### src/rtl/puf_pkg.sv
// Shared types and constants for the ring-oscillator PUF engine.
package puf_pkg;

   localparam int unsigned SYNC_STAGES = 2;
   localparam int unsigned MAJ_PASSES  = 3;

   typedef enum logic [2:0] {
      ST_IDLE,
      ST_SETTLE,
      ST_CLEAR,
      ST_COUNT,
      ST_COMPARE,
      ST_DONE
   } state_t;

   function automatic int unsigned clog2(input int unsigned v);
      int unsigned r;
      r = 0;
      while ((64'd1 << r) < 64'(v)) r = r + 1;
      return r;
   endfunction

endpackage

### src/rtl/puf_edge_counter.sv
// Synchronises one RO output, detects rising edges and counts them with saturation.
module puf_edge_counter
   import puf_pkg::*;
#(
   parameter int unsigned CNT_W = 12
) (
   input  logic             clk,
   input  logic             rst_n,
   input  logic             i_ro,
   input  logic             i_clr,
   input  logic             i_en,
   output logic [CNT_W-1:0] o_cnt
);

   localparam logic [CNT_W-1:0] CNT_MAX = '1;

   logic [SYNC_STAGES-1:0] r_sync;
   logic                   r_prev;
   logic                   w_rise;

   assign w_rise = r_sync[SYNC_STAGES-1] & ~r_prev;

   always_ff @(posedge clk or negedge rst_n) begin
      if (!rst_n) begin
         r_sync <= '0;
         r_prev <= 1'b0;
         o_cnt  <= '0;
      end else if (i_clr) begin
         r_sync <= '0;
         r_prev <= 1'b0;
         o_cnt  <= '0;
      end else begin
         r_sync <= {r_sync[SYNC_STAGES-2:0], i_ro};
         r_prev <= r_sync[SYNC_STAGES-1];
         if (i_en && w_rise && (o_cnt != CNT_MAX)) o_cnt <= o_cnt + 1'b1;
      end
   end

endmodule

### src/rtl/puf_word.sv
// RO-PUF engine: one RESP_W-bit response per challenge by comparing RO edge counts.
// Define PUF_MAJORITY_EN to evaluate every bit as a 2-of-3 vote over three counting passes.
module puf_word
   import puf_pkg::*;
#(
   parameter int unsigned N_RO          = 16,
   parameter int unsigned RESP_W        = 8,
   parameter int unsigned CNT_W         = 12,
   parameter int unsigned WIN_CYCLES    = 256,
   parameter int unsigned SETTLE_CYCLES = 16
) (
   input  logic                       clk,
   input  logic                       rst_n,
   input  logic                       i_start,
   input  logic [2*clog2(N_RO)-1:0]   i_chall,
   input  logic [N_RO-1:0]            i_ro_a,
   input  logic [N_RO-1:0]            i_ro_b,
   output logic                       o_ro_en,
   output logic                       o_busy,
   output logic                       o_done,
   output logic [RESP_W-1:0]          o_resp,
   output logic [RESP_W-1:0]          o_tie
);

   localparam int unsigned SEL_W   = clog2(N_RO);
   localparam int unsigned BIT_W   = (RESP_W > 1) ? clog2(RESP_W) : 1;
   localparam int unsigned TMR_MAX = (WIN_CYCLES > SETTLE_CYCLES) ? WIN_CYCLES : SETTLE_CYCLES;
   localparam int unsigned TMR_W   = clog2(TMR_MAX) + 1;

   localparam logic [TMR_W-1:0] SETTLE_LAST = TMR_W'(SETTLE_CYCLES - 1);
   localparam logic [TMR_W-1:0] WIN_LAST    = TMR_W'(WIN_CYCLES - 1);
   localparam logic [BIT_W-1:0] BIT_LAST    = BIT_W'(RESP_W - 1);

   state_t              r_state;
   logic [SEL_W-1:0]    r_sel_a;
   logic [SEL_W-1:0]    r_sel_b;
   logic [BIT_W-1:0]    r_bit;
   logic [TMR_W-1:0]    r_tmr;
   logic [RESP_W-1:0]   r_sh_resp;
   logic [RESP_W-1:0]   r_sh_tie;

   logic [SEL_W-1:0]    w_idx_a;
   logic [SEL_W-1:0]    w_idx_b;
   logic                w_clr;
   logic                w_cnt_en;
   logic [CNT_W-1:0]    w_cnt_a;
   logic [CNT_W-1:0]    w_cnt_b;
   logic                w_gt;
   logic                w_eq;
   logic                w_bit_val;
   logic                w_bit_tie;
   logic                w_last_pass;
   logic [RESP_W-1:0]   w_sh_resp_nx;
   logic [RESP_W-1:0]   w_sh_tie_nx;

   // Per-bit RO pairs walk upward from the base selects, wrapping modulo N_RO.
   assign w_idx_a  = r_sel_a + SEL_W'(r_bit);
   assign w_idx_b  = r_sel_b + SEL_W'(r_bit);
   assign w_clr    = (r_state == ST_CLEAR);
   assign w_cnt_en = (r_state == ST_COUNT);
   assign w_gt     = (w_cnt_a > w_cnt_b);
   assign w_eq     = (w_cnt_a == w_cnt_b);

   puf_edge_counter #(.CNT_W(CNT_W)) u_cnt_a (
      .clk   (clk),
      .rst_n (rst_n),
      .i_ro  (i_ro_a[w_idx_a]),
      .i_clr (w_clr),
      .i_en  (w_cnt_en),
      .o_cnt (w_cnt_a)
   );

   puf_edge_counter #(.CNT_W(CNT_W)) u_cnt_b (
      .clk   (clk),
      .rst_n (rst_n),
      .i_ro  (i_ro_b[w_idx_b]),
      .i_clr (w_clr),
      .i_en  (w_cnt_en),
      .o_cnt (w_cnt_b)
   );

`ifdef PUF_MAJORITY_EN
   localparam logic [1:0] PASS_LAST = 2'(MAJ_PASSES - 1);

   logic [1:0] r_pass;
   logic [1:0] r_votes;
   logic       r_any_tie;

   // Tied passes vote 0 because w_gt is low on equality.
   assign w_last_pass = (r_pass == PASS_LAST);
   assign w_bit_val   = (r_votes == 2'd2) || ((r_votes == 2'd1) && w_gt);
   assign w_bit_tie   = r_any_tie | w_eq;

   always_ff @(posedge clk or negedge rst_n) begin
      if (!rst_n) begin
         r_pass    <= '0;
         r_votes   <= '0;
         r_any_tie <= 1'b0;
      end else if (r_state == ST_IDLE) begin
         r_pass    <= '0;
         r_votes   <= '0;
         r_any_tie <= 1'b0;
      end else if (r_state == ST_COMPARE) begin
         if (w_last_pass) begin
            r_pass    <= '0;
            r_votes   <= '0;
            r_any_tie <= 1'b0;
         end else begin
            r_pass    <= r_pass + 1'b1;
            r_votes   <= r_votes + {1'b0, w_gt};
            r_any_tie <= r_any_tie | w_eq;
         end
      end
   end
`else
   assign w_last_pass = 1'b1;
   assign w_bit_val   = w_gt;
   assign w_bit_tie   = w_eq;
`endif

   always_comb begin
      w_sh_resp_nx        = r_sh_resp;
      w_sh_tie_nx         = r_sh_tie;
      w_sh_resp_nx[r_bit] = w_bit_val;
      w_sh_tie_nx[r_bit]  = w_bit_tie;
   end

   // Sequencer; the final bit is merged on the fly so resp/tie update with done.
   always_ff @(posedge clk or negedge rst_n) begin
      if (!rst_n) begin
         r_state   <= ST_IDLE;
         r_sel_a   <= '0;
         r_sel_b   <= '0;
         r_bit     <= '0;
         r_tmr     <= '0;
         r_sh_resp <= '0;
         r_sh_tie  <= '0;
         o_ro_en   <= 1'b0;
         o_busy    <= 1'b0;
         o_done    <= 1'b0;
         o_resp    <= '0;
         o_tie     <= '0;
      end else begin
         o_done <= 1'b0;
         case (r_state)
            ST_IDLE: begin
               if (i_start) begin
                  r_sel_a <= i_chall[SEL_W-1:0];
                  r_sel_b <= i_chall[2*SEL_W-1:SEL_W];
                  r_bit   <= '0;
                  r_tmr   <= '0;
                  o_ro_en <= 1'b1;
                  o_busy  <= 1'b1;
                  r_state <= ST_SETTLE;
               end
            end
            ST_SETTLE: begin
               if (r_tmr == SETTLE_LAST) begin
                  r_tmr   <= '0;
                  r_state <= ST_CLEAR;
               end else begin
                  r_tmr <= r_tmr + 1'b1;
               end
            end
            ST_CLEAR: begin
               r_tmr   <= '0;
               r_state <= ST_COUNT;
            end
            ST_COUNT: begin
               if (r_tmr == WIN_LAST) r_state <= ST_COMPARE;
               else                   r_tmr   <= r_tmr + 1'b1;
            end
            ST_COMPARE: begin
               r_state <= ST_CLEAR;
               if (w_last_pass) begin
                  r_sh_resp <= w_sh_resp_nx;
                  r_sh_tie  <= w_sh_tie_nx;
                  if (r_bit == BIT_LAST) begin
                     o_resp  <= w_sh_resp_nx;
                     o_tie   <= w_sh_tie_nx;
                     o_done  <= 1'b1;
                     r_state <= ST_DONE;
                  end else begin
                     r_bit <= r_bit + 1'b1;
                  end
               end
            end
            ST_DONE: begin
               o_ro_en <= 1'b0;
               o_busy  <= 1'b0;
               r_state <= ST_IDLE;
            end
            default: r_state <= ST_IDLE;
         endcase
      end
   end

endmodule

### config.mk
export PLATFORM = ihp-sg13g2
export DESIGN_NAME = puf_word
export DESIGN_NICKNAME = d
export VERILOG_FILES = /design/src/rtl/puf_pkg.sv /design/src/rtl/puf_edge_counter.sv /design/src/rtl/puf_word.sv
export SDC_FILE = /design/constraint.sdc
export NUM_CORES = 1
export LEC_CHECK = 0
export BUFFER_PORTS_ARGS = -buffer_cell sg13g2_buf_2
export CAP_MARGIN = 20
export CORE_MARGIN = 22
export CORE_UTILIZATION = 50
export DETAILED_ROUTE_END_ITERATION = 10
export PLACE_DENSITY_LB_ADDON = 0.25
export SYNTH_ARGS = -nofsm -noshare
export SYNTH_HDL_FRONTEND = slang
export SYNTH_SLANG_ARGS = --single-unit
### constraint.sdc
create_clock -name clk -period 2.3 [get_ports clk]
set_input_delay 0.575 -clock clk [delete_from_list [all_inputs] [get_ports clk]]
set_output_delay 0.575 -clock clk [all_outputs]
set_load 0.01 [all_outputs]
# After elaboration in Yosys (flattened, before gate mapping)
# Index checks and enable logic that the tools add are counted.
# classes
add_sub_neg,6
order_cmp,5
n_eq_ne,16
n_mux,32
bitwise_logic,4
n_reduce_logical,17
# ops
op,count
two-way mux 12 bit,4
one-hot mux 9 bit (4 select lines),1
two-way mux 9 bit,3
"adder 12 x 1 -> 12 bit, second input constant",2
"!= test 12 bit, second input constant",2
two-way mux 3 bit,6
bitwise mux 8 bit,2
one-hot mux 3 bit (5 select lines),1
equality test 12 bit,1
greater-than comparator 12 bit,1
"less-than comparator 4 x 5 -> 1 bit, second input constant",2
"!= test 2 bit, second input constant",5
"adder 9 x 1 -> 9 bit, second input constant",1
"equality test 3 bit, second input constant",3
"equality test 9 x 4 -> 1 bit, second input constant",1
"equality test 9 x 8 -> 1 bit, second input constant",1
AND reduction 3 bit,3
adder 4 x 3 -> 4 bit,2
binary-select mux 1 bit (select 4 bit),2
two-way mux 1 bit,8
nonzero test 2 bit,4
"equality test 3 x 2 -> 1 bit, second input constant",2
one-hot mux 3 bit (2 select lines),1
AND reduction 2 bit,3
other kinds (12),19
# word_totals
regBits,87
input_bits,43
output_inout_bits,19
wordCells,97

# Depth between registers and ports, before layout
# Gate-level depths: netlist of run 1.
# logic_depth
word_depth,6
mapped_depth,10
mapped_depth_nobuf,7

# Cells and area by module
# Synthesis of run 1 repeated with hierarchy kept, for this count alone.
# hier_totals
hier_cells,461
area_unflattened_um2,8279.0
# by_module_without_submodules
mod,instances,cells_per_inst,area_each_um2,seq_area_each_um2
puf_word,1,305,5600.9,2694.4
puf_edge_counter,2,78,1339.0,734.8

# Worst setup path after synthesis of run 1
# No wires, ideal clock.
# synth_path
path_type,input-to-reg
startpoint,input port i_start
endpoint,register r_sel_b[3]
arrival_time_ns,1.208
required_time_ns,2.178
path_slack_ns,0.970
stages,5
cell_sequence,inv_1 nor3_1 and2_1 buf_1 mux2_1
# synth_via
elab_chain_len,1
# synth_lines
item,line,source
start: declaration,puf_word.sv:14,"input logic i_start,"
AND reduction 2 bit (no line),n/a,
end signal: assignment,puf_word.sv:149,r_sel_b <= i_chall[2*SEL_W-1:SEL_W];
end: declaration,puf_word.sv:36,logic [SEL_W-1:0] r_sel_b;
# Every way passes these cells.
# A chain may end at the register's enable or synchronous reset.

# Final worst setup path of run 1
# layout_path
startpoint,register r_tmr[0]
endpoint,register r_tmr[3]
# layout_via
elab_chain_len,3
elab_cells_between_ends,8
classes_between,add/sub: 1; eq/ne: 3; mux: 3; reduce/logical: 1
# layout_lines
item,line,source
start: declaration,puf_word.sv:38,logic [TMR_W-1:0] r_tmr;
start signal: assignment,puf_word.sv:162,r_tmr <= r_tmr + 1'b1;
start signal: assignment,puf_word.sv:171,else r_tmr <= r_tmr + 1'b1;
"adder 9 x 1 -> 9 bit, or another cell as far along","puf_word.sv:162, puf_word.sv:171",
"two-way mux 9 bit, or another cell as far along",puf_word.sv:170,if (r_tmr == WIN_LAST) r_state <= ST_COMPARE;
one-hot mux 9 bit (4 select lines) or AND reduction 3 bit (tied branches),n/a,
# Several ways; a longest one is shown, not always the timed one. The select of a mux whose other input is x is not followed.

==> results.json, run 1 <==
{
  "path_cells": "and4_1, nand4_1, o21ai_1, buf_1, nor3_1, a21oi_1, o21ai_1",
  "fmaxAchievable_ghz": 0.620,
  "die_h_um": 176,
  "drv_fanout": 1,
  "worstPathArrival_ns": 1.83,
  "synth.area.top_cells": "dfrbpq_1 48%, mux2_1 6.1%, nor2_1 4.1%, mux4_1 3.9%, xnor2_1 3.5%",
  "outcome": "finished, violations left",
  "crit_slowest_cell": "o21ai_1",
  "grt-ovfl-total": 0,
  "p_per_area_nw_per_um2": 316,
  "peakVddDrop_v": 0.00292,
  "leakagePower_nw": 512,
  "slew_headroom_pct": 83.0,
  "die_w_um": 176,
  "synth_comb_area_leader": "simple AND/OR/NAND/NOR gates",
  "worstPathMaxFanout": 8,
  "cp-end-kind": "register",
  "drv_slew": 0,
  "required_ns": 2.51,
  "yosysTopAreaCell": "dfrbpq_1",
  "num_rows": 34,
  "fp.coreArea_um2": 16900,
  "wirelength_mm": 14.5,
  "cp_common_cell": "o21ai_1",
  "antenna_found_initial": 0,
  "worstSetupPathType": "reg2reg",
  "cts_tree": "built",
  "p_comb_share_pct": 2.1,
  "viasPerCell": 6.42,
  "startpoint_type": "register",
  "worstMarginPinSlew_ns": 0.427,
  "yosys-top-cells-count": "85 x dfrbpq_1, 49 x nor2_1, 30 x nand2_1",
  "grt_max_degree": 17,
  "dieArea_um2": 30900,
  "syn_nets": 527,
  "cap_viol_max_count": 0,
  "period_share_pct": 70.1,
  "crit_buf_inv": 1,
  "n_antenna_cell": 0,
  "synth-seq-cells": 85,
  "detail_route.wl_per_cell_um": 25.6,
  "hold_path_class": "reg2reg",
  "cts_made_buffers": 17,
  "final-setup-viol-count": 0,
  "fin_nets": 601,
  "rsz0062_at_grt": "false",
  "netSwitchingPower_mw": 0.431,
  "mappedNetlistArea_um2": 8690,
  "ys_warn_count": 1,
  "syn_avg_cell_area_um2": 18.0,
  "ys_types": 35,
  "multi_input_area_um2": 3910,
  "fill_cells": 946,
  "area_growth_pct": 8.43,
  "seq_area_um2": 4160,
  "clkTransAtPathRegs_ns": 0.04,
  "cts-resized-gates": 0,
  "drtPass1Iterations": 6,
  "synth_compound_area_share_pct": 7.85,
  "yosys.area_share.simple_pct": 21.1,
  "cts-root-buf": "buf_4",
  "first_global_vias": 3744,
  "finalWeightedCongestion": 0.569,
  "ant_nets": 0,
  "grt_util_all_layers_pct": 6.63,
  "finalPower_mw": 2.98,
  "synth.area.mux_share_pct": 10.0,
  "grt_pass1_wl_mm": 23.6,
  "skew_ns": 0.00435,
  "cts_setup_buffers": 0,
  "vias": 3642,
  "synth_top_area_share_pct": 47.9,
  "hold_viol": 0,
  "ys.flop_type": "dfrbpq_1",
  "hold_buffers": 0,
  "cts_htree_levels": 4,
  "clockBufferDepth": 2,
  "yosysSeqAreaShare_pct": 47.9,
  "clock_power_share_pct": 31.5,
  "critPathTopFamily": "simple AND/OR/NAND/NOR gates",
  "drc": 0,
  "pin_count": 62,
  "post-synth-top-count-cell": "dfrbpq_1",
  "initial_core_util_pct": 51.4,
  "yosys.area_share.xor_xnor_pct": 6.01,
  "violations": "max-fanout violations",
  "clock_latency_ns": 0.33,
  "dp.final_hpwl_mm": 11.2,
  "fin_crit_ns": 1.61,
  "swShare_pct": 14.5,
  "drt_iter0_drc": 192,
  "p_int_mw": 2.55,
  "cts_sinks": 85,
  "final_layout_size_suffix_gt1_share_pct": 15.3,
  "taps": 0,
  "tns_ns": 0,
  "seqPwrFrac_pct": 66.4,
  "portBuffers": 61,
  "synth_cells": 484,
  "critPathMaxStageDelay_ns": 0.34
}
## area by class of cell
class / instances / area share [%]
clock buffers: 17 / 4.16
clock inverters: 11 / 0.635
inverters: 20 / 1.23
multi-input cells: 341 / 41.5
flip-flops and latches: 85 / 44.2
repair buffers: 93 / 8.34
## cells in the final DEF (no fill, tap or decap)
cell type / n
a21o_1: 1
a21oi_1: 16
a221oi_1: 14
a22oi_1: 7
and2_1: 18
and3_1: 3
and4_1: 1
buf_1: 32
buf_2: 61
buf_4: 1
buf_8: 16
dfrbpq_1: 85
inv_1: 29
inv_2: 1
inv_4: 1
mux2_1: 29
mux4_1: 9
nand2_1: 30
nand2b_1: 13
nand3_1: 20
nand3b_1: 5
nand4_1: 9
nor2_1: 49
nor2_2: 1
nor2b_1: 21
nor2b_2: 1
nor3_1: 11
nor4_1: 10
nor4_2: 5
o21ai_1: 27
or2_1: 4
or4_1: 1
xnor2_1: 21
xor2_1: 15
## worst register-to-register path, stage by stage (launching register included)
cell and delay (ns):
dfrbpq_1 0.25, and4_1 0.21, nand4_1 0.26, o21ai_1 0.34, buf_1 0.23, nor3_1 0.07, a21oi_1 0.08, o21ai_1 0.06
## final timing paths
path | startpoint | endpoint | slack [ns] | cells past startpoint
setup / recovery | r_tmr[0]$_DFFE_PN0P_ | r_tmr[3]$_DFFE_PN0P_ | 0.69 | 7
hold / removal | u_cnt_a.r_sync[0]$_DFF_PN0_ | u_cnt_a.r_sync[1]$_DFF_PN0_ | 0.27 | 1
setup reg to reg | r_tmr[0]$_DFFE_PN0P_ | r_tmr[3]$_DFFE_PN0P_ | 0.69 | 7
hold reg to reg | u_cnt_a.r_sync[0]$_DFF_PN0_ | u_cnt_a.r_sync[1]$_DFF_PN0_ | 0.27 | 1
max in group asynchronous | rst_n | o_resp[5]$_DFFE_PN0P_ | 1.29 | 3
min in group asynchronous | rst_n | r_sel_b[0]$_DFFE_PN0P_ | 0.49 | 1
## layer usage
layer | track usage [%] | wire (µm)
Metal5 | 0 | 0
Metal4 | 0 | 436
Metal2 | 16.8 | 7550
Metal3 | 10.5 | 6500
## registers in the layout, indices dropped and copies added, names as in the netlist, 2 cells and up
signal and cells:
r_sel_b 4, u_cnt_a.r_sync 2, u_cnt_a.o_cnt 12, u_cnt_b.r_sync 2, o_tie 8, r_sh_resp 7, r_sel_a 4, r_tmr 9
r_sh_tie 7, r_state 3, o_resp 8, u_cnt_b.o_cnt 12, r_bit 3
## power by group through the flow
| stage | clock [mW] | combinational, mW | sequential, mW |
|---|---|---|---|
| global route | 1.01 | 0.0679 | 1.98 |
| global placement | 0 | 0.0610 | 2.00 |
| detailed placement | 0 | 0.0628 | 2.00 |
| floorplan | 0 | 0.0135 | 2.00 |
| CTS | 0.954 | 0.0629 | 1.98 |
| finish | 0.939 | 0.0624 | 1.98 |
## cells by family after synthesis
kind of cell,count (synthesis)
AND/OR/NAND/NOR,202
flip-flops,85
AO/OA/AOI/OAI,65
buffers and inverters,58
multiplexers,38
XOR/XNOR,36
## stage by stage
step,hold WS (ns),cell area [µm²],utilization [%],cells,setup WS [ns]
finish,0.271,9420,55.8,567,0.687
global route,0.283,9420,55.8,567,0.516
CTS,0.276,9420,55.8,567,0.684
detailed placement,0.259,8970,53.1,539,0.673
global placement,0.249,8970,53.1,539,0.774
floorplan,0.246,8690,-,484,0.970
Power figures use the tool's default switching activity.
==> run 2: changes to the inputs <==
clock period = 1.6 ns   (was 2.3 ns; I/O delays follow)
==> run 2 against run 1 <==
The flow still finishes with violations (max-fanout violations). Via count down 0.91%. Sequential power up 43%. Critical path depth down 1. Worst hold slack worse by 0.044 ns. Flip-flop and latch count unchanged. Cell count up 3.7%. Sequential share of layout area down 0.74 points. Largest cell class unchanged. Largest power group unchanged. Highest routed layer unchanged.
==> results.json, run 2 (same netlist as run 1, synthesis figures left out) <==
{
  "cts_setup_buffers": 0,
  "slew_headroom_pct": 84.9,
  "cap_viol_max_count": 0,
  "cts_tree": "built",
  "num_rows": 34,
  "fin_nets": 622,
  "grt_pass1_wl_mm": 23.3,
  "drtPass1Iterations": 4,
  "wirelength_mm": 14.3,
  "cp-end-kind": "register",
  "n_antenna_cell": 0,
  "cts-root-buf": "buf_4",
  "cp-startpoint": "u_cnt_b.o_cnt[0]$_DFFE_PN0P_",
  "viasPerCell": 6.14,
  "fp.coreArea_um2": 16900,
  "place_ws_ns": 0.117,
  "clock_power_share_pct": 31.4,
  "worstSetupPathType": "reg2reg",
  "area_growth_pct": 10.3,
  "p_comb_share_pct": 2.1,
  "worstPathMaxFanout": 7,
  "worstMarginPinSlew_ns": 0.380,
  "hold_path_class": "in2reg",
  "pin_count": 62,
  "clock_latency_ns": 0.34,
  "clkTransAtPathRegs_ns": 0.04,
  "final-setup-viol-count": 0,
  "dieArea_um2": 30900,
  "cts-resized-gates": 0,
  "worstPathArrival_ns": 1.71,
  "cts_sinks": 85,
  "detail_route.wl_per_cell_um": 24.4,
  "crit_path_end": "u_cnt_b.o_cnt[1]$_DFFE_PN0P_",
  "peakVddDrop_v": 0.00543,
  "antenna_found_initial": 0,
  "period_share_pct": 93.5,
  "clockBufferDepth": 2,
  "cts_made_buffers": 17,
  "grt_util_all_layers_pct": 6.53,
  "ant_nets": 0,
  "initial_core_util_pct": 51.4,
  "whs_ns": 0.227,
  "portBuffers": 61,
  "violations": "max-fanout violations",
  "r2r_start": "u_cnt_b.o_cnt[0]$_DFFE_PN0P_",
  "fin_crit_ns": 1.50,
  "worst-r2r-setup-slack_ns": 0.10,
  "final_layout_size_suffix_gt1_share_pct": 15.6,
  "setup_slack_ns": 0.104,
  "grt_max_degree": 17,
  "die_h_um": 176,
  "rsz0062_at_grt": "false",
  "hold_buffers": 0,
  "netSwitchingPower_mw": 0.612,
  "drv_slew": 0,
  "top_regs": "u_cnt_a.o_cnt x12, u_cnt_b.o_cnt x12, r_tmr x9",
  "reg2reg_depth": 6,
  "drv_fanout": 1,
  "outcome": "finished, violations left",
  "required_ns": 1.82,
  "taps": 0,
  "die_w_um": 176,
  "hold_viol": 0,
  "final_common_cell": "dfrbpq_1",
  "cts_htree_levels": 4,
  "drc": 0,
  "vias": 3609,
  "final_cell_mix": "85 x dfrbpq_1, 66 x buf_2, 49 x nor2_1",
  "tns_ns": 0,
  "p_int_mw": 3.67,
  "drt_iter0_drc": 155,
  "dp.final_hpwl_mm": 11.1,
  "startpoint_type": "register",
  "skew_ns": 0.00474,
  "r2r_end": "u_cnt_b.o_cnt[1]$_DFFE_PN0P_",
  "grt-ovfl-total": 0,
  "p_per_area_nw_per_um2": 446,
  "swShare_pct": 14.3,
  "leakagePower_nw": 511,
  "seqPwrFrac_pct": 66.5,
  "fmaxAchievable_ghz": 0.668,
  "finalWeightedCongestion": 0.565,
  "first_global_vias": 3782
}
## run 2: cell count changes in the layout (fill, tap and decap cells not counted)
| cell | before | now |
|---|---|---|
| buf_1 | 32 | 48 |
| buf_2 | 61 | 66 |
## run 2: worst min-delay path by stage
stage / from / to / depth (start not counted)
after floorplan: u_cnt_a.r_sync[0]$_DFF_PN0_ / u_cnt_a.r_sync[1]$_DFF_PN0_ / 1
after global placement: u_cnt_a.r_sync[0]$_DFF_PN0_ / u_cnt_a.r_sync[1]$_DFF_PN0_ / 1
after detailed placement: u_cnt_a.r_sync[0]$_DFF_PN0_ / u_cnt_a.r_sync[1]$_DFF_PN0_ / 1
after CTS: i_chall[3] / r_sel_a[3]$_DFFE_PN0P_ / 3
after global routing: i_chall[3] / r_sel_a[3]$_DFFE_PN0P_ / 3
final: i_chall[3] / r_sel_a[3]$_DFFE_PN0P_ / 3
## run 2: layout make-up
cell class	count	area, µm²
flip-flops and latches	85	4160
inverters	20	116
clock buffers	17	392
fillers	896	7320
repair buffers	114	947
clock inverters	11	59.9
multi-input cells	341	3910
## run 2: per-stage QoR
stage	cell area, µm²	cells	utilization, %	power (mW)
CTS	9590	588	56.7	4.31
floorplan	8690	484	-	2.90
finish	9590	588	56.7	4.28
detailed placement	9130	560	54.0	2.97
global placement	9130	560	54.0	2.96
global route	9590	588	56.7	4.40
## run 2: worst max-delay path, cell delays in order (launching register included)
cell and delay (ns):
dfrbpq_1 0.28, nand4_1 0.26, nor4_1 0.40, nor2_1 0.20, nand2_1 0.10, xor2_1 0.11
nor2_1 0.04
## run 2: power by group through the flow
stage	Combinational (mW)	Sequential, mW	Clock (mW)
floorplan	0.0194	2.88	0
global placement	0.0892	2.87	0
detailed placement	0.0917	2.87	0
CTS	0.0919	2.84	1.37
global route	0.0986	2.84	1.46
finish	0.0911	2.84	1.34
## run 2: layer usage
layer	routed length, µm	share of wire (%)	global-route usage [%]	vias to the layer above
Metal2	7730	54	16.3	1603
Metal4	277	1.9	0.0442	0
Metal3	6330	44	10.4	53
Metal1	-	-	-	1953
Metal5	0	0	0	-
==> run 3: changes to the inputs <==
CELL_PAD_IN_SITES_DETAIL_PLACEMENT = 1   (was not set)
CELL_PAD_IN_SITES_GLOBAL_PLACEMENT = 1   (was not set)
CORE_UTILIZATION = 48   (was 50)
==> run 3 against run 2 <==
Cell count fell by 0.51%. Critical path depth unchanged. Largest power group unchanged. The run still ends with max-fanout violations unresolved. Design area hardly changed. Clock power is essentially flat. Register-to-register slack worse by 0.05 ns.
==> results.json, run 3 (same netlist as run 1, synthesis figures left out) <==
{
  "pin_count": 62,
  "fin_crit_ns": 1.54,
  "hold_viol": 0,
  "final-setup-viol-count": 0,
  "num_rows": 35,
  "cts_sinks": 85,
  "tns_ns": 0,
  "grt_pass1_wl_mm": 26.3,
  "seq_area_um2": 4160,
  "final_common_cell": "dfrbpq_1",
  "cts_made_buffers": 17,
  "cap_viol_max_count": 0,
  "slew_headroom_pct": 84.3,
  "hold_buffers": 0,
  "period_share_pct": 96.5,
  "first_global_vias": 4041,
  "hold_depth": 3,
  "wirelength_mm": 16.4,
  "final_cell_mix": "85 x dfrbpq_1, 67 x buf_2, 49 x nor2_1",
  "reg2reg_depth": 6,
  "fin_area_um2": 9590,
  "p_per_area_nw_per_um2": 447,
  "fill_cells": 1178,
  "top_regs": "u_cnt_a.o_cnt x12, u_cnt_b.o_cnt x12, r_tmr x9",
  "detail_route.wl_per_cell_um": 28.0,
  "grt_max_degree": 17,
  "die_w_um": 179,
  "die_h_um": 179,
  "required_ns": 1.79,
  "cts_setup_buffers": 0,
  "fmaxAchievable_ghz": 0.648,
  "cp-end-kind": "register",
  "outcome": "finished, violations left",
  "fp.coreArea_um2": 17800,
  "cts-root-buf": "buf_4",
  "clockBufferDepth": 2,
  "initial_core_util_pct": 48.9,
  "worstMarginPinSlew_ns": 0.394,
  "wl_metal2_mm": 9.43,
  "rsz0062_at_grt": "false",
  "finalPower_mw": 4.29,
  "violations": "max-fanout violations",
  "dp.final_hpwl_mm": 12.8,
  "portBuffers": 61,
  "viasPerCell": 6.36,
  "fin_cells": 585,
  "grt_util_all_layers_pct": 7.25,
  "clock_latency_ns": 0.34,
  "drv_slew": 0,
  "grt-ovfl-total": 0,
  "worstPathArrival_ns": 1.73,
  "cts_htree_levels": 4,
  "area_growth_pct": 10.4,
  "placed_cells": 557,
  "antenna_found_initial": 0,
  "peakVddDrop_v": 0.00469,
  "place_area_um2": 9130,
  "vias": 3720,
  "drv_fanout": 1,
  "fin_nets": 619,
  "ant_nets": 0,
  "whs_ns": 0.225,
  "wl_metal3_mm": 6.76,
  "drc": 0,
  "wl_metal4_um": 186,
  "setup_slack_ns": 0.0567,
  "taps": 0,
  "final_layout_size_suffix_gt1_share_pct": 16.2,
  "hold_path_class": "in2reg",
  "skew_ns": 0.00638,
  "worstPathMaxFanout": 7,
  "worstSetupPathType": "reg2reg",
  "leakagePower_nw": 505,
  "place_ws_ns": 0.113,
  "cts-resized-gates": 0,
  "finalWeightedCongestion": 0.521,
  "drtPass1Iterations": 4,
  "drt_iter0_drc": 145,
  "multi_input_area_um2": 3920,
  "startpoint_type": "register",
  "n_antenna_cell": 0,
  "cts_tree": "built",
  "utilization_pct": 53.9,
  "dieArea_um2": 31900,
  "clkTransAtPathRegs_ns": 0.04
}
[run 3: cell count changes in the layout (fill, tap and decap cells not counted), sizes merged]
| cell | change |
|---|---|
| buf | -3 |
[run 3: metal layers]
layer	vias up	track usage [%]	share of wire [%]
Metal1	1952	-	-
Metal2	1721	19.3	58
Metal3	47	10.7	41
Metal4	0	0.0290	1.1
Metal5	-	0	0
[run 3: where the power goes]
group          switching [mW]  internal (mW)
logic                  0.0446         0.0469
clock network           0.579          0.775
registers             0.00173           2.84
total                   0.625           3.66
[run 3: path summary, 6_finish.rpt]
path,slack [ns],from,end
max in group asynchronous,0.86,rst_n,u_cnt_b.o_cnt[6]$_DFFE_PN0P_
min in group asynchronous,0.27,rst_n,r_sh_tie[1]$_DFFE_PN0P_
min reg2reg,0.26,u_cnt_a.r_sync[0]$_DFF_PN0_,u_cnt_a.r_sync[1]$_DFF_PN0_
min,0.22,i_chall[3],r_sel_a[3]$_DFFE_PN0P_
max,0.06,u_cnt_b.o_cnt[8]$_DFFE_PN0P_,r_sh_resp[0]$_DFFE_PN0P_
max reg2reg,0.06,u_cnt_b.o_cnt[8]$_DFFE_PN0P_,r_sh_resp[0]$_DFFE_PN0P_
[run 3: critical path, cell delays in order (launching register included)]
cell,delay (ns)
dfrbpq_1,0.22
inv_1,0.07
a22oi_1,0.12
nand4_1,0.25
nor4_1,0.25
a22oi_1,0.28
a221oi_1,0.21
[run 3: final cells by class]
class | instances | share of cell area, %
clock buffer | 17 | 4.09
clock inverter | 11 | 0.624
inverter | 20 | 1.21
multi-input combinational | 341 | 40.8
sequential | 85 | 43.4
timing repair buffer | 111 | 9.84
